$ cat src/rtl/cache_line_writeback_pkg.sv
// Shared cache definitions: line geometry defaults, AXI encodings and the
// writeback engine state encoding.
package cache_line_writeback_pkg;

    // Default line geometry; tag + index + line-offset bits span a 32-bit address
    localparam int DEF_CACHE_LINE_WIDTH = 6;
    localparam int DEF_TAG_WIDTH        = 20;
    localparam int DEF_INDEX_WIDTH      = 6;

    // AXI encodings used by the cache write path
    localparam logic [1:0] BURST_INCR = 2'b01;
    localparam logic [2:0] SIZE_4B    = 3'b010;
    localparam logic [1:0] RESP_OKAY  = 2'b00;

    typedef enum logic [2:0] {
        ST_IDLE,
        ST_CAPTURE,
        ST_SEND,
        ST_WAIT_B,
        ST_DONE
    } wb_state_e;

endpackage

$ cat src/rtl/cache_line_writeback_line_buffer.sv
// Line-sized register file: synchronous write port, asynchronous read port.
// Shared between the writeback and refill paths.
module line_buffer #(
    parameter int OFFSET_WIDTH = 4,
    parameter int DATA_WIDTH   = 32
) (
    input  logic                    clk,
    input  logic                    we,
    input  logic [OFFSET_WIDTH-1:0] waddr,
    input  logic [DATA_WIDTH-1:0]   wdata,
    input  logic [OFFSET_WIDTH-1:0] raddr,
    output logic [DATA_WIDTH-1:0]   rdata
);

    localparam int DEPTH = 1 << OFFSET_WIDTH;

    logic [DATA_WIDTH-1:0] mem_q [DEPTH];

    // Store one word per enabled cycle
    always_ff @(posedge clk) begin
        if (we) begin
            mem_q[waddr] <= wdata;
        end
    end

    assign rdata = mem_q[raddr];

endmodule

$ cat src/rtl/cache_line_writeback.sv
// Dirty-line eviction engine: copies the victim line into a local buffer,
// releases the line for refill, then sends it as one INCR AXI write burst.
module cache_line_writeback
    import cache_line_writeback_pkg::*;
#(
    parameter int CACHE_LINE_WIDTH = DEF_CACHE_LINE_WIDTH,
    parameter int TAG_WIDTH        = DEF_TAG_WIDTH,
    parameter int INDEX_WIDTH      = DEF_INDEX_WIDTH
) (
    input  logic                         clk,
    input  logic                         rst,
    input  logic                         wb_req,
    input  logic [TAG_WIDTH-1:0]         wb_tag,
    input  logic [INDEX_WIDTH-1:0]       wb_index,
    output logic                         wb_busy,
    output logic                         wb_line_free,
    output logic                         wb_done,
    output logic                         wb_err,
    output logic [CACHE_LINE_WIDTH-3:0]  line_roff,
    input  logic [31:0]                  line_rdata,
    output logic [31:0]                  awaddr,
    output logic [7:0]                   awlen,
    output logic [2:0]                   awsize,
    output logic [1:0]                   awburst,
    output logic                         awvalid,
    input  logic                         awready,
    output logic [31:0]                  wdata,
    output logic [3:0]                   wstrb,
    output logic                         wlast,
    output logic                         wvalid,
    input  logic                         wready,
    input  logic [1:0]                   bresp,
    input  logic                         bvalid,
    output logic                         bready
);

    localparam int OFFSET_WIDTH = CACHE_LINE_WIDTH - 2;
    localparam logic [OFFSET_WIDTH-1:0] CNT_MAX = '1;

    wb_state_e               state_q, state_d;
    logic [OFFSET_WIDTH-1:0] cnt_q, cnt_d;
    logic [TAG_WIDTH-1:0]    tag_q, tag_d;
    logic [INDEX_WIDTH-1:0]  index_q, index_d;
    logic                    aw_done_q, aw_done_d;
    logic                    w_done_q, w_done_d;
    logic                    err_q, err_d;
    logic                    buf_we;
    logic [31:0]             buf_rdata;

    line_buffer #(
        .OFFSET_WIDTH (OFFSET_WIDTH),
        .DATA_WIDTH   (32)
    ) u_line_buffer (
        .clk   (clk),
        .we    (buf_we),
        .waddr (cnt_q),
        .wdata (line_rdata),
        .raddr (cnt_q),
        .rdata (buf_rdata)
    );

    assign wb_busy = (state_q != ST_IDLE);
    assign wb_err  = err_q;
    assign awaddr  = {tag_q, index_q, {CACHE_LINE_WIDTH{1'b0}}};
    assign awlen   = 8'((1 << OFFSET_WIDTH) - 1);
    assign awsize  = SIZE_4B;
    assign awburst = BURST_INCR;
    assign wstrb   = 4'hF;

    // State and datapath registers; reset drops every valid at once
    always_ff @(posedge clk or posedge rst) begin
        if (rst) begin
            state_q   <= ST_IDLE;
            cnt_q     <= '0;
            tag_q     <= '0;
            index_q   <= '0;
            aw_done_q <= 1'b0;
            w_done_q  <= 1'b0;
            err_q     <= 1'b0;
        end else begin
            state_q   <= state_d;
            cnt_q     <= cnt_d;
            tag_q     <= tag_d;
            index_q   <= index_d;
            aw_done_q <= aw_done_d;
            w_done_q  <= w_done_d;
            err_q     <= err_d;
        end
    end

    // Next-state and output decode for capture, burst and response phases
    always_comb begin
        state_d      = state_q;
        cnt_d        = cnt_q;
        tag_d        = tag_q;
        index_d      = index_q;
        aw_done_d    = aw_done_q;
        w_done_d     = w_done_q;
        err_d        = err_q;
        buf_we       = 1'b0;
        line_roff    = '0;
        wb_line_free = 1'b0;
        wb_done      = 1'b0;
        awvalid      = 1'b0;
        wvalid       = 1'b0;
        wlast        = 1'b0;
        wdata        = '0;
        bready       = 1'b0;

        case (state_q)
            ST_IDLE: begin
                if (wb_req) begin
                    tag_d   = wb_tag;
                    index_d = wb_index;
                    cnt_d   = '0;
                    err_d   = 1'b0;
                    state_d = ST_CAPTURE;
                end
            end

            ST_CAPTURE: begin
                line_roff = cnt_q;
                buf_we    = 1'b1;
                if (cnt_q == CNT_MAX) begin
                    wb_line_free = 1'b1;
                    cnt_d        = '0;
                    aw_done_d    = 1'b0;
                    w_done_d     = 1'b0;
                    state_d      = ST_SEND;
                end else begin
                    cnt_d = cnt_q + 1'b1;
                end
            end

            ST_SEND: begin
                awvalid = !aw_done_q;
                wvalid  = !w_done_q;
                if (!w_done_q) begin
                    wdata = buf_rdata;
                    wlast = (cnt_q == CNT_MAX);
                end
                if (!aw_done_q && awready) begin
                    aw_done_d = 1'b1;
                end
                if (!w_done_q && wready) begin
                    if (cnt_q == CNT_MAX) begin
                        w_done_d = 1'b1;
                        cnt_d    = '0;
                    end else begin
                        cnt_d = cnt_q + 1'b1;
                    end
                end
                if (aw_done_d && w_done_d) begin
                    aw_done_d = 1'b0;
                    w_done_d  = 1'b0;
                    state_d   = ST_WAIT_B;
                end
            end

            ST_WAIT_B: begin
                bready = 1'b1;
                if (bvalid) begin
                    err_d   = (bresp != RESP_OKAY);
                    state_d = ST_DONE;
                end
            end

            ST_DONE: begin
                wb_done = 1'b1;
                state_d = ST_IDLE;
            end

            default: begin
                state_d = ST_IDLE;
            end
        endcase
    end

endmodule

$ cat config.mk
export PLATFORM = asap7
export DESIGN_NAME = cache_line_writeback
export DESIGN_NICKNAME = d
export VERILOG_FILES = /design/src/rtl/cache_line_writeback_pkg.sv /design/src/rtl/cache_line_writeback_line_buffer.sv /design/src/rtl/cache_line_writeback.sv
export SDC_FILE = /design/constraint.sdc
export NUM_CORES = 1
export LEC_CHECK = 0
export BUFFER_PORTS_ARGS = -buffer_cell BUFx2_ASAP7_75t_R
export CAP_MARGIN = 25
export CORE_AREA = 0.5 0.5 30.6 30.8
export CORNER = BC
export CTS_BUF_LIST = BUFx2_ASAP7_75t_R BUFx4_ASAP7_75t_R BUFx8_ASAP7_75t_R
export DETAILED_ROUTE_END_ITERATION = 10
export DIE_AREA = 0 0 31.1 31.3
export PLACE_DENSITY = 0.66
export SYNTH_ARGS = -nofsm -noshare
export SYNTH_HDL_FRONTEND = slang
export SYNTH_SLANG_ARGS = --single-unit
$ cat constraint.sdc
# times in ps, capacitances in fF
create_clock -name clk -period 230 [get_ports clk]
set_input_delay 46 -clock clk [delete_from_list [all_inputs] [get_ports clk]]
set_output_delay 46 -clock clk [all_outputs]
set_load 1 [all_outputs]
== Word level (Yosys, flattened, before mapping) ==
Memories as Yosys holds them, arrays and structs flattened.
Cells that the tools add are included.
Cells by class
  $add $sub $neg: 1
  eq/ne operators: 10
  multiplexer cells: 36
  reduce and logical (&&, ||, !) cells: 16
Operator list (count)
  $mux W32: 2
  $mux W1: 21
  $mux W4: 4
  $mux W3: 4
  $pmux W3 S4: 1
  $pmux W4 S3: 1
  $ne A2 B2 Y1 const B: 5
  $eq A3 B2 Y1 const B: 2
  $pmux W1 S2: 3
  $reduce_and A3 Y1: 2
  $reduce_bool A2 Y1: 3
  $reduce_bool A3 Y1: 2
  $add A4 B1 Y4 const B: 1
  $eq A4 B4 Y1 const B: 1
  $reduce_and A2 Y1: 2
  $reduce_and A4 Y1: 1
  $eq A3 B1 Y1 const B: 1
  $eq A3 B3 Y1 const B: 1
  $logic_and A1 B1 Y1: 3
  $logic_not A3 Y1: 1
  $logic_not A1 Y1: 2
Storage, ports and cells
  register bits after elaboration: 36
  bits in writable memories: 512
  input bits: 66
  output and inout bits: 93
  logic and storage cells: 71
  memories kept: 1
Memory list
  u_line_buffer.mem_q: words 16, width 32, rd ports 1, clocked after Yosys merged registers in 0, write ports 1, RTL line cache_line_writeback_line_buffer.sv:17  | logic [DATA_WIDTH-1:0] mem_q [DEPTH];

== Logic depth before layout (Yosys ltp) ==
Gate-level depths: netlist of run 1.
  depth in word-level cells: 7
  gate-level depth with buffers: 9
  depth with buffers taken out: 5

== By module ==
A second synthesis of run 1 with hierarchy kept.
Second synthesis, totals
  cell total of the unflattened synthesis: 2938
  area, all modules: 373.204 sq um
Modules (own cells, without submodules)
  line_buffer: instances 1, cells each 2673, area an instance 340.764 sq um, sequential area each 149.299 sq um
  cache_line_writeback: instances 1, cells each 265, area an instance 32.440 sq um, sequential area each 13.647 sq um

== Worst setup path after synthesis of run 1 ==
Ideal clock, no wire load.
  path kind: register to output
  from: reg state_q[1]
  to: out wdata[22]
  arrival time: 194.6 ps
  data required time: 184.0 ps
  slack: -10.6 ps
  stages on the path, launching flop included: 7
  buffers on the path: 2
  cell sequence: DFFASRHQNx1 > INVx2 > AND3x1 > BUFx2 > AND3x1 > BUFx2 > AO222x2
On the way
  word-level cells in the longest chain between the ends: 2
RTL lines
  from (decl): RTL line cache_line_writeback.sv:40  | wb_state_e state_q, state_d;
  from (signal assigned): RTL line cache_line_writeback.sv:81  | state_q <= state_d;
  $eq A3 B2 Y1: RTL line cache_line_writeback.sv:110  | case (state_q)
  $mux W32: RTL line cache_line_writeback.sv:110
  to (decl): RTL line cache_line_writeback.sv:27  | output logic [31:0] wdata,
No other way between the ends.

== Worst setup path after layout of run 1 ==
  from: reg cnt_q[1]
  to: out wdata[1]
On the way
  word-level cells in the longest chain between the ends: 3
RTL lines
  from (decl): RTL line cache_line_writeback.sv:41  | logic [OFFSET_WIDTH-1:0] cnt_q, cnt_d;
  from (signal assigned): RTL line cache_line_writeback.sv:82  | cnt_q <= cnt_d;
  $mem_v2 Z16 W32
  $mux W32: RTL line cache_line_writeback.sv:138  | if (!w_done_q) begin
  $mux W32: RTL line cache_line_writeback.sv:110
No other way between the ends.

==> impl.org, run 1 <==
** Status
- Run status :: complete, but fails checks
- The final reports fail on negative setup slack.

** Worst setup path
- Critical path, cell by cell :: BUFx6f, INVx11, BUFx12f, NAND2x1, AO33x2, OR3x1, AO222x2, BUFx3
- WS Path Type :: flop to output pin
- Along the worst path, the maximum fanout reaches 28.
- Data arrives at the worst endpoint at 292 ps.
- Data on the critical path is required at its endpoint by 184 ps.
- In this design, the stage delay of the slowest critical-path cell is 46 ps.
- Type of destination of the critical path :: output pin
- The largest individual stage delay along the critical path comes from the cell DFFASRHQNx1_ASAP7_75t_R.
- STA classifies the critical path startpoint as a flop.

** Synthesis
- Share of the yosys chip area belonging to registers :: 44.3%
- Cell variety after synth :: 36
- In this run, synthesis produced a sequential element count of 548.
- Synthesized area per cell :: 0.130 sq um
- Ranked by total cell area, the synthesized netlist is headed by DFFHQNx1_ASAP7_75t_R 41%, AO21x1_ASAP7_75t_R 12%, NOR2x1_ASAP7_75t_R 10%, NAND2x1_ASAP7_75t_R 8.5%, OA211x2_ASAP7_75t_R 4.1%.
- Area of the mapped netlist :: 368 sq um
- Leading register cell type out of synthesis :: DFFHQNx1_ASAP7_75t_R
- Yosys top cell area share :: 40.6%
- Yosys top cell by area :: DFFHQNx1_ASAP7_75t_R
- After technology mapping, the gate count stands at 2825.
- After synthesis, the share of flip-flops with an asynchronous set or reset is 6.57%.
- For this run, the number of Yosys warnings is 1.

** Detailed routing
- Detailed-route wire length per cell :: 2.78 um
- In the routed design, unresolved DRC markers number 0.
- Average via count per standard cell :: 7.76
- Violation count after the first detailed-route iteration :: 690
- For this block, the routed nets add up to 9740 um of wire.
- M4 wire length :: 1140 um
- In the final routing, the length of wire on M2 measures 3630 um.
- Highest metal layer with signal wires :: M5
- Vias after detailed routing :: 27300
- Detail Route M3 WL :: 4670 um
- Remaining antenna violation count :: 0
- The first detailed-routing pass ran for 4 iterations.

** Timing
- The hold violation count in the final report was 0.
- After layout, the minimum clock period comes to 338 ps.
- Setup repair after global routing could not meet its margin everywhere.
- Static timing analysis puts the maximum clock frequency at 2.96 GHz.
- Number of failing setup endpoints in the final timing report :: 431
- Post-route setup slack :: -108 ps
- Headroom to the max-slew limit came out at 70.8%.
- Count of pins over their slew limit :: 0
- Share of the clock period used by the worst path after layout :: 147%
- Across the routed clock network, the largest skew measured is 4.49 ps.
- For the pin with the worst max-slew slack, the measured transition is 93.6 ps.

** Power
- Maximum resistive drop on vdd :: 10.7 mV
- Summed over all cells, the static leakage comes to 0.313 uW.
- The design draws 17200 uW.
- In this run the power density over the cells is 39100 nW/um^2.

** Clock network
- Root buffer cell :: BUFx8_ASAP7_75t_R
- The clock passes through at most 3 buffers.
- H-tree depth reported by CTS :: 3
- Clock network latency to the later pin of the worst-skew pair :: 69 ps
- Clock tree from TritonCTS :: built
- Clock sink count :: 548
- Clock-pin slew reported for the worst setup and hold paths after clock tree synthesis :: 12 ps
- TritonCTS Buffers :: 66

** Placed design
- Post-Place Cells :: 3188
- Before CTS, the worst setup slack after placement is -31.8 ps.
- Total placed instance area :: 384 sq um
- Estimated wirelength of the detail-placed design :: 5710 um
- At the end of routability-driven placement, the weighted congestion stood at 0.578.
- Port buffering added 135 buffers.

** Floorplan
- Effective utilization at floorplan :: 40.5%
- In this run the core area contains 112 standard-cell rows.
- The region available for standard cell placement spans 908 sq um.
- Die span in x :: 31.1 um
- Area enclosed by the die boundary :: 973 sq um
- # IOs :: 159
- Die extent in y :: 31.3 um

** Layout
- Number of inserted diodes :: 0
- Share of cells above drive strength 1 :: 35.2%
- Util after Layout :: 48.4%
- Post-route non-filler standard cell count :: 3511
- Layout Nets :: 3247
- After routing the design area is 439 sq um.
- Area grow syn2layout :: 19.4%

** GRT
- Wire length of the first global-routing pass :: 12900 um
- Total gr overflow :: 0
- The number of global-route vias before repair is 23400.
- Overall fraction of global-route tracks in use :: 10.5%
- Largest net degree at the start of global routing :: 66

** Job
- Across the run, the number of max-cap violations was 0.

** Worst hold path
- The tightest min-delay check is of the primary input to asynchronous set/reset pin type.
## final cells by class
| cell class | instances | area, sq um |
|---|---|---|
| repair inverters | 1 | 0.102 |
| multi-input cells | 1838 | 181 |
| clock buffers | 106 | 16.0 |
| tie cells | 59 | 2.58 |
| repair buffers | 498 | 59.5 |
| inverters | 169 | 7.65 |
| clock inverters | 11 | 0.758 |
| fillers | 4220 | 469 |
| well taps | 281 | 8.19 |
| flip-flops and latches | 548 | 163 |
## per-layer routing
layer	up-vias	global-route usage (%)
M1	10000	-
M2	15100	25.2
M3	1926	21.2
M4	213	2.28
M5	0	2.61
M6	0	0
M7	-	0
## critical path, delay by kind of cell (launching register included)
kind | cells | cell delay (ps)
DFF | 1 | 46
buffers and inverters | 4 | 69
and+or+nand+nor | 2 | 31
AOI/OAI and AO/OA | 2 | 59
## state kept, by name (all words and copies together), names as in the netlist
signal,flops
aw_done_q,1
cnt_q,4
index_q,6
state_q,3
tag_q,20
u_line_buffer.mem_q,512
w_done_q,1
wb_err,1
## Yosys cell counts, types with 3 or more instances
master	n
AND4x1_ASAP7_75t_R	3
OR3x1_ASAP7_75t_R	39
AO21x1_ASAP7_75t_R	515
DFFHQNx1_ASAP7_75t_R	512
OR2x2_ASAP7_75t_R	66
DFFASRHQNx1_ASAP7_75t_R	36
OA21x2_ASAP7_75t_R	125
OAI21x1_ASAP7_75t_R	67
AO33x2_ASAP7_75t_R	32
BUFx6f_ASAP7_75t_R	21
NOR2x2_ASAP7_75t_R	5
BUFx2_ASAP7_75t_R	193
NAND2x1_ASAP7_75t_R	359
AND2x2_ASAP7_75t_R	19
BUFx4f_ASAP7_75t_R	8
INVx1_ASAP7_75t_R	164
BUFx3_ASAP7_75t_R	42
AND3x1_ASAP7_75t_R	13
NOR2x1_ASAP7_75t_R	420
AO222x2_ASAP7_75t_R	32
OA211x2_ASAP7_75t_R	128
BUFx12f_ASAP7_75t_R	6
## logic make-up after synthesis
| kind of cell | share of synthesized area (%) |
|---|---|
| compound gates | 25.0 |
| other cells | 0.0238 |
| buf+inv | 8.39 |
| flops | 44.3 |
| simple gates | 22.3 |
## path summary, 6_finish.rpt
path	start	to	slack [ps]	depth (start not counted)
setup / recovery	cnt_q[1]$_DFFE_PP0P_	wdata[1]	-108	8
max in group asynchronous	rst	cnt_q[0]$_DFFE_PP0P_	194	4
hold / removal	rst	tag_q[15]$_DFFE_PP0P_	6	4
min in group clk	bvalid	state_q[2]$_DFFE_PP0P_	7	3
setup reg to reg	cnt_q[2]$_DFFE_PP0P_	u_line_buffer.mem_q[6][27]$_DFFE_PP_	-32	10
hold reg to reg	u_line_buffer.mem_q[2][15]$_DFFE_PP_	u_line_buffer.mem_q[2][15]$_DFFE_PP_	44	2
## cells in the final DEF (no fill, tap or decap), types with 31 or more instances in the layout
cell type                synthesis  routed
DFFHQNx1_ASAP7_75t_R           512     512
OA21x2_ASAP7_75t_R             125     125
NAND2x1_ASAP7_75t_R            359     328
TIEHIx1_ASAP7_75t_R              1      46
BUFx2_ASAP7_75t_R              193     204
NAND2x2_ASAP7_75t_R              0      31
OA211x2_ASAP7_75t_R            128     128
INVx1_ASAP7_75t_R              164     164
DFFASRHQNx1_ASAP7_75t_R         36      36
OR2x2_ASAP7_75t_R               66      65
BUFx3_ASAP7_75t_R               42     117
OAI21x1_ASAP7_75t_R             67      67
BUFx6f_ASAP7_75t_R              21     102
AO222x2_ASAP7_75t_R             32      32
BUFx8_ASAP7_75t_R                0      81
AO33x2_ASAP7_75t_R              32      32
NOR2x1_ASAP7_75t_R             420     356
BUFx12f_ASAP7_75t_R              6      65
AO21x1_ASAP7_75t_R             515     515
OR3x1_ASAP7_75t_R               39      37
NOR2x2_ASAP7_75t_R               5      71
## power by group
part | switching (uW) | total, uW | internal (uW)
clock | 1340 | 3080 | 1740
sequential | 1020 | 6900 | 5880
combinational | 3220 | 7170 | 3950
## stage by stage
step	hold slack [ps]	setup TNS [ps]
final	5.55	-8959
after global placement	42.6	-1060
after floorplan	41.6	-8.24
after CTS	1.29	-6419
after detailed placement	43.7	-1141
after global routing	2.59	-10157
## repair_timing
action,in CTS,in global routing
hold buffers,59,0
gates resized for setup,102,305
endpoints found under the setup margin,76,487
pin swaps,16,25
setup buffers,26,62
hold endpoints to repair,68,0
cloned,8,61
No activity file was read; power rests on OpenSTA's default activity.
==> run 2: changes to the inputs <==
RECOVER_POWER = 25   (was default)
==> impl.org, run 2 (synthesized netlist as in run 1, its figures left out) <==
** Status
- Run status :: complete, but fails checks
- The checks that failed: negative setup slack.

** Floorplan
- The starting density of the core is 40.5% (unchanged).
- The total die area is 973 sq um (unchanged).
- Die extent in y :: 31.3 um (unchanged)
- Area of the placeable core :: 908 sq um (unchanged)
- # rows :: 112 (unchanged)
- The horizontal die dimension is 31.1 um (unchanged).
- The count of pins on the block boundary is 159 (unchanged).

** Detailed routing
- Drt drc :: 0 (unchanged)
- The detailed-routed wire length on M3 is 4660 um (about the same).
- The total vias in the final route is 27200 (-0.015%).
- Total routed wire length on the M2 layer :: 3630 um (about the same)
- The remaining antenna violation count after routing came to 0 (unchanged).
- The aggregate routed wire length came to 9740 um (about the same).
- DR pass1 iterations :: 4 (unchanged)
- The sum of M4 wire segment lengths after detailed routing was 1140 um (about the same).
- Violation count after the first detailed-route iteration :: 686 (-0.58%)
- The wire length per cell is 2.77 um (about the same).
- Average via count per standard cell :: 7.76 (about the same)

** Layout
- Reg with most FFs :: u_line_buffer.mem_q
- The multi-input combinational cell area came to 181 sq um (unchanged).
- The ratio of cells with drive above 1 in the final layout was 35.2% (unchanged).
- Flip-flop count of the largest register, all copies and words added :: 512 (unchanged)
- Final Instance Area :: 439 sq um (about the same)
- Most common cell after layout, fill and taps aside :: AO21x1_ASAP7_75t_R
- Layout Nets :: 3247 (unchanged)
- The library cells used most frequently in the layout, excluding fill and tap cells, are 515 x AO21x1_ASAP7_75t_R, 512 x DFFHQNx1_ASAP7_75t_R, 356 x NOR2x1_ASAP7_75t_R.
- The number of antenna diodes is 0 (unchanged).
- Largest registers :: u_line_buffer.mem_q x512, tag_q x20, index_q x6
- The area occupied by registers is 163 sq um (unchanged).
- The filler cell count was 4220 (unchanged).
- Area grow syn2layout :: 19.4% (about the same)

** Placed design
- The placer congestion estimate is 0.578 (unchanged).
- Number of buffer cells added on primary ports :: 135 (unchanged)
- The post-detailed-placement cell area is 384 sq um (unchanged).
- Estimated wirelength of the detail-placed design :: 5710 um (unchanged)
- Placement Setup Slack :: -31.8 ps (unchanged)

** Worst setup path
- The critical path ends at wdata[1].
- Type of destination of the critical path :: output pin
- Largest fanout of any net on the critical path :: 28 (unchanged)
- The worst endpoint required time was 184 ps (about the same).
- The most critical setup path has its startpoint at cnt_q[1]$_DFFE_PP0P_.
- R2R depth :: 10 (unchanged)
- The signal on the critical path passes through BUFx6f, INVx11, BUFx12f, NAND2x1, AO33x2, OR3x1, AO222x2, BUFx3.
- Reg2reg end :: u_line_buffer.mem_q[6][27]$_DFFE_PP_
- CP max stage cell :: DFFASRHQNx1_ASAP7_75t_R
- Among cell families on the critical path, the largest total delay comes from buffers and inverters.
- The buffers plus inverters on the worst setup path was 4 (unchanged).
- The setup path with the least slack is of type flop to output pin.
- Longest individual stage delay on the worst path :: 46 ps (about the same)
- The worst setup path is launched from a flop.
- Launch instance of the worst register-to-register path :: cnt_q[2]$_DFFE_PP0P_
- The cell count along the critical path was 8 (unchanged).
- Arrival @ worst endpoint :: 292 ps (about the same)
- Reg-to-reg slack, setup :: -32 ps (about the same)

** Timing
- Actual transition at the worst max-transition pin :: 134 ps (+40.6 ps)
- Count of pins over their slew limit :: 0 (unchanged)
- Fin Clk Skew :: 4.49 ps (unchanged)
- The hold violation count in the final report is 0 (unchanged).
- The post-layout minimum cycle time is 338 ps (unchanged).
- Highest attainable clock frequency :: 2.96 GHz (unchanged)
- The total of endpoints with negative setup slack in the final report came to 431 (unchanged).
- The worst path setup slack after routing was -108 ps (unchanged).
- Unrepaired setup endpoints after global routing :: true
- Worst slew slack as a fraction of its limit :: 58.1% (-13 points)
- Share of the clock period used by the worst path after layout :: 147% (unchanged)

** Clock network
- Clock sink count :: 548 (unchanged)
- The deepest clock path buffer count came to 3 (unchanged).
- Clock-pin slew reported for the worst setup and hold paths after clock tree synthesis :: 12 ps (about the same)
- TritonCTS built the clock tree.
- The clock latency at the later pin of the worst-skew pair came to 69 ps (about the same).
- Root buffer cell :: BUFx8_ASAP7_75t_R
- H-tree depth reported by CTS :: 3 (unchanged)
- The number of buffers inserted during clock tree synthesis came to 66 (unchanged).

** Job
- Max-Cap Viols :: 0 (unchanged)

** GRT
- The M4 layer usage reported by global route is 2.28% (unchanged).
- Layer with the highest usage :: M2
- The global routing M2 resource utilization is 25.2% (unchanged).
- The global-route wire length before repair came to 12900 um (unchanged).
- The total overflow reported by the global router is 0 (unchanged).
- The overall fraction of global-route tracks in use came to 10.5% (unchanged).
- Largest net degree at the start of global routing :: 66 (unchanged)
- The number of global-route vias before repair came to 23400 (unchanged).
- The M3 usage was 21.2% (unchanged).

** Worst hold path
- The worst hold path belongs to the class primary input to flop.

** Power
- The largest vdd supply drop was 10.7 mV (unchanged).
- The leakage power figure was 0.313 uW (about the same).
- The total power per unit cell area is 39100 nW/um^2 (about the same).
run 2: per-layer routing:
metal,part of all wire [%],vias to the layer above
M7,0,-
M6,0,0
M5,3.2,0
M4,12,217
M3,48,1924
M2,37,15100
M1,-,10000
run 2: through the flow:
step / std cells / utilization [%] / setup TNS [ps] / hold WS [ps] / total power [uW]
global placement: 3188 / 42.2 / -1060 / 42.6 / 13100
detailed placement: 3188 / 42.2 / -1141 / 43.7 / 13200
finish: 3511 / 48.4 / -8959 / 6.64 / 17200
floorplan: 2882 / - / -8.24 / 41.6 / 12300
CTS: 3396 / 45.4 / -6419 / 1.29 / 16500
global route: 3511 / 48.4 / -10157 / 3.09 / 17600
run 2: how the worst min path moves through the flow:
stage,startpoint,to,depth (start not counted)
after floorplan,aw_done_q$_DFFE_PP0P_,aw_done_q$_DFFE_PP0P_,1
after global placement,aw_done_q$_DFFE_PP0P_,aw_done_q$_DFFE_PP0P_,1
after detailed placement,u_line_buffer.mem_q[6][27]$_DFFE_PP_,u_line_buffer.mem_q[6][27]$_DFFE_PP_,2
after CTS,bvalid,state_q[2]$_DFFE_PP0P_,3
after global routing,line_rdata[15],u_line_buffer.mem_q[14][15]$_DFFE_PP_,2
final,bvalid,state_q[2]$_DFFE_PP0P_,3
run 2: layout make-up:
| class | instances | area share, % |
|---|---|---|
| Clock buffer | 106 | 3.64 |
| Tie cell | 59 | 0.588 |
| Timing Repair inverter | 1 | 0.0232 |
| Timing Repair Buffer | 498 | 13.5 |
| Sequential cell | 548 | 37.1 |
| Tap cell | 281 | 1.87 |
| Clock inverter | 11 | 0.173 |
| Multi-Input combinational cell | 1838 | 41.3 |
| Inverter | 169 | 1.74 |
run 2: timing repair:
| item | 4_1_cts | 5_1_grt |
|---|---|---|
| setup endpoints to repair | 76 | 487 |
| pin swaps | 16 | 25 |
| cloned | 8 | 61 |
| hold buffers | 59 | 0 |
| setup buffers | 26 | 62 |
| hold endpoints to repair | 68 | 0 |
| gates resized for setup | 102 | 305 |
run 2: tightest hold or removal path, cell delays in order:
cell                delay [ps]
BUFx2_ASAP7_75t_R           10
BUFx2_ASAP7_75t_R           14
AND4x1_ASAP7_75t_R          15
run 2: report_power, final:
| group | leakage [uW] | internal, uW | total, uW | switching (uW) |
|---|---|---|---|---|
| Clock | 0.0139 | 1740 | 3080 | 1340 |
| Sequential | 0.0867 | 5880 | 6900 | 1020 |
| Combinational | 0.213 | 3950 | 7170 | 3220 |
| Total | 0.313 | 11600 | 17200 | 5580 |
==> run 3: changes to the inputs <==
REMOVE_ABC_BUFFERS = 1   (was default)
==> impl.org, run 3 (synthesized netlist as in run 1, its figures left out) <==
** Worst setup path
- Counting stages on the worst path, the most repeated cell is BUFx3_ASAP7_75t_R.
- Longest individual stage delay on the worst path :: 52 ps (+6 ps)
- The buffers plus inverters on the worst setup path came to 3 (-1).
- The signal on the critical path passes through BUFx3, BUFx12f, NAND2x1, AO33x2, OR3x1, AO222x2, BUFx3.
- STA classifies the critical path startpoint as a flop.
- Largest fanout of any net on the critical path :: 43 (+54%)
- Type of destination of the critical path :: output pin
- On the critical path, the stage with the largest delay is an instance of DFFASRHQNx1_ASAP7_75t_R.
- Required time at the worst-slack endpoint :: 184 ps (about the same)
- Family of cells with the greatest summed delay on the critical path :: compound AO/OA/AOI/OAI gates
- The critical path data arrival time is 299 ps (+7 ps).
- WS Path Type :: flop to output pin

** Clock network
- Max Buffers Root-to-Sink :: 3 (unchanged)
- The maximum level of the CTS H-tree came to 3 (unchanged).
- The number of buffers inserted during clock tree synthesis came to 67 (+1.5%).
- Clock-pin slew reported for the worst setup and hold paths after clock tree synthesis :: 12 ps (about the same)
- CTS placed an instance of BUFx8_ASAP7_75t_R at the clock tree root.
- Clock tree from TritonCTS :: built
- Clock network latency to the later pin of the worst-skew pair :: 70 ps (about the same)
- The total number of clock tree sinks was 548 (unchanged).

** Detailed routing
- The violation count after the first detailed-routing iteration is 635 (-7.4%).
- Average via count per standard cell :: 7.68 (-1.1%)
- DR pass1 iterations :: 6 (+2)
- The number of design rule violations left after detail routing came to 0 (unchanged).
- The aggregate routed wire length was 9470 um (-2.8%).
- The remaining antenna violation count after routing came to 0 (unchanged).
- The total vias in the final route came to 27100 (-0.68%).
- Detailed-route wire length per cell :: 2.69 um (-3.2%)

** Layout
- The multi-input combinational cell area was 183 sq um (+1.0%).
- The number of antenna diodes was 0 (unchanged).
- The library cell used most frequently in the layout, excluding fill and tap cells, is AO21x1_ASAP7_75t_R.
- Ranked by flip-flop count, first place goes to u_line_buffer.mem_q.
- The area occupied by registers came to 163 sq um (unchanged).
- The number of nets in the layout is 3263 (+0.49%).
- The filler cell count came to 4183 (-0.88%).
- The flip-flop count of the largest register after layout came to 512 (unchanged).
- Share of cells above drive strength 1 :: 36.3% (+1.1 points)
- The area growth from synthesis to layout is 21.2%.
- In the layout the commonest cells are 515 x AO21x1_ASAP7_75t_R, 512 x DFFHQNx1_ASAP7_75t_R, 334 x NOR2x1_ASAP7_75t_R.
- Util after Layout :: 49.1% (+0.71 points)
- The largest registers in the layout are u_line_buffer.mem_q x512, tag_q x20, index_q x6.

** Floorplan
- The horizontal die dimension is 31.1 um (unchanged).
- Die extent in y :: 31.3 um (unchanged)
- Area of the placeable core :: 908 sq um (unchanged)
- The starting density of the core is 40.5% (unchanged).
- # rows :: 112 (unchanged)
- # IOs :: 159 (unchanged)
- Area enclosed by the die boundary :: 973 sq um (unchanged)

** Timing
- The headroom to the max-slew limit came to 60.2% (+2.2 points).
- Worst hold slack :: 6.45 ps (-0.187 ps)
- The fraction of the cycle the final worst path needs came to 150% (+3.0 points).
- The total of endpoints with negative setup slack in the final report is 344 (-20%).
- Unrepaired setup endpoints after global routing :: true
- The maximum achievable frequency was 2.90 GHz (-2.0%).
- Count of pins over their slew limit :: 0 (unchanged)
- The setup skew after layout is 5.69 ps (+1.21 ps).
- The hold violation count in the final report came to 0 (unchanged).
- Clock period minus final worst setup slack :: 345 ps (+6.98 ps)
- Actual transition at the worst max-transition pin :: 127 ps (-6.90 ps)
- The worst path setup slack after routing was -115 ps (-6.98 ps).

** GRT
- The number of global-route vias before repair came to 23200 (-1.0%).
- Largest net degree at the start of global routing :: 44 (-33%)
- Total gr overflow :: 0 (unchanged)
- The global-route wire length before repair came to 12500 um (-3.2%).
- The overall fraction of global-route tracks in use was 10.1% (-0.45 points).

** Power
- The total power per unit cell area was 39300 nW/um^2 (+0.68%).
- The largest vdd supply drop was 11.3 mV (+5.4%).
- Leakage Power :: 0.321 uW (+2.4%)
- The total power was 17500 uW (+2.2%).

** Placed design
- The placer congestion estimate is 0.555 (-3.9%).
- Placement Setup Slack :: -28.7 ps (+3.11 ps)
- Estimated wirelength of the detail-placed design :: 5330 um (-6.7%)
- The number of port buffers came to 135 (unchanged).

** Worst hold path
- Min-Delay Path Class :: primary input to flop

** Job
- The count of maximum capacitance violations came to 0 (unchanged).

** Status
- Run status :: complete, but fails checks
- Violations in the final reports :: negative setup slack
## run 3: cell count changes in the layout (fill, tap and decap cells not counted), sizes merged
cell / previous run / this run
BUF: 604 / 615
AND2: 19 / 20
NAND3: 1 / 2
AND3: 13 / 14
INV: 181 / 184
NOR2: 427 / 425
## run 3: worst paths after layout
kind / startpoint / end / slack [ps] / cells past startpoint
worst max-delay path: cnt_q[1]$_DFFE_PP0P_ / wdata[25] / -115 / 7
worst min-delay path: line_rdata[12] / u_line_buffer.mem_q[3][12]$_DFFE_PP_ / 6 / 2
worst max register to register: state_q[0]$_DFFE_PP0P_ / u_line_buffer.mem_q[2][29]$_DFFE_PP_ / -25 / 12
worst min register to register: u_line_buffer.mem_q[2][7]$_DFFE_PP_ / u_line_buffer.mem_q[2][7]$_DFFE_PP_ / 44 / 2
max in group asynchronous: rst / cnt_q[0]$_DFFE_PP0P_ / 173 / 4
min in group asynchronous: rst / index_q[1]$_DFFE_PP0P_ / 26 / 4
## run 3: area by class of cell
| type | count | share of cell area (%) |
|---|---|---|
| Clock buffer | 104 | 3.56 |
| Clock inverter | 13 | 0.219 |
| Inverter | 169 | 1.72 |
| Multi-Input combinational cell | 1839 | 41.1 |
| Sequential cell | 548 | 36.6 |
| Tap cell | 281 | 1.84 |
| Tie cell | 59 | 0.579 |
| Timing Repair Buffer | 511 | 14.3 |
| Timing Repair inverter | 2 | 0.0655 |
## run 3: timing repair
action	in CTS	in global routing
cloned	13	62
endpoints found under the setup margin	48	339
hold buffers	59	0
pin swaps	23	40
setup buffers	28	61
gates resized for setup	141	357
hold endpoints to repair	42	0
## run 3: routing by layer
metal / part of all wire, % / up-vias / wire length, um / global-route usage, %
M3: 48 / 1830 / 4550 / 20.0
M6: 0.042 / 0 / 4 / 0
M4: 12 / 174 / 1150 / 2.23
M2: 38 / 15000 / 3550 / 24.8
M7: 0 / - / 0 / 0
M1: - / 10100 / - / -
M5: 2.2 / 4 / 211 / 2.20
## run 3: where the power goes
group / internal [uW] / switching (uW)
clock network: 1740 / 1350
logic: 4200 / 3330
registers: 5880 / 1020
total: 11800 / 5700
## run 3: per-stage QoR
stage / cell area (sq um) / setup TNS, ps / instances
final: 445 / -6787 / 3526
after global routing: 445 / -8592 / 3526
after CTS: 416 / -3703 / 3410
after floorplan: 347 / -520897 / 2612
after global placement: 385 / -746 / 3196
after detailed placement: 385 / -788 / 3196
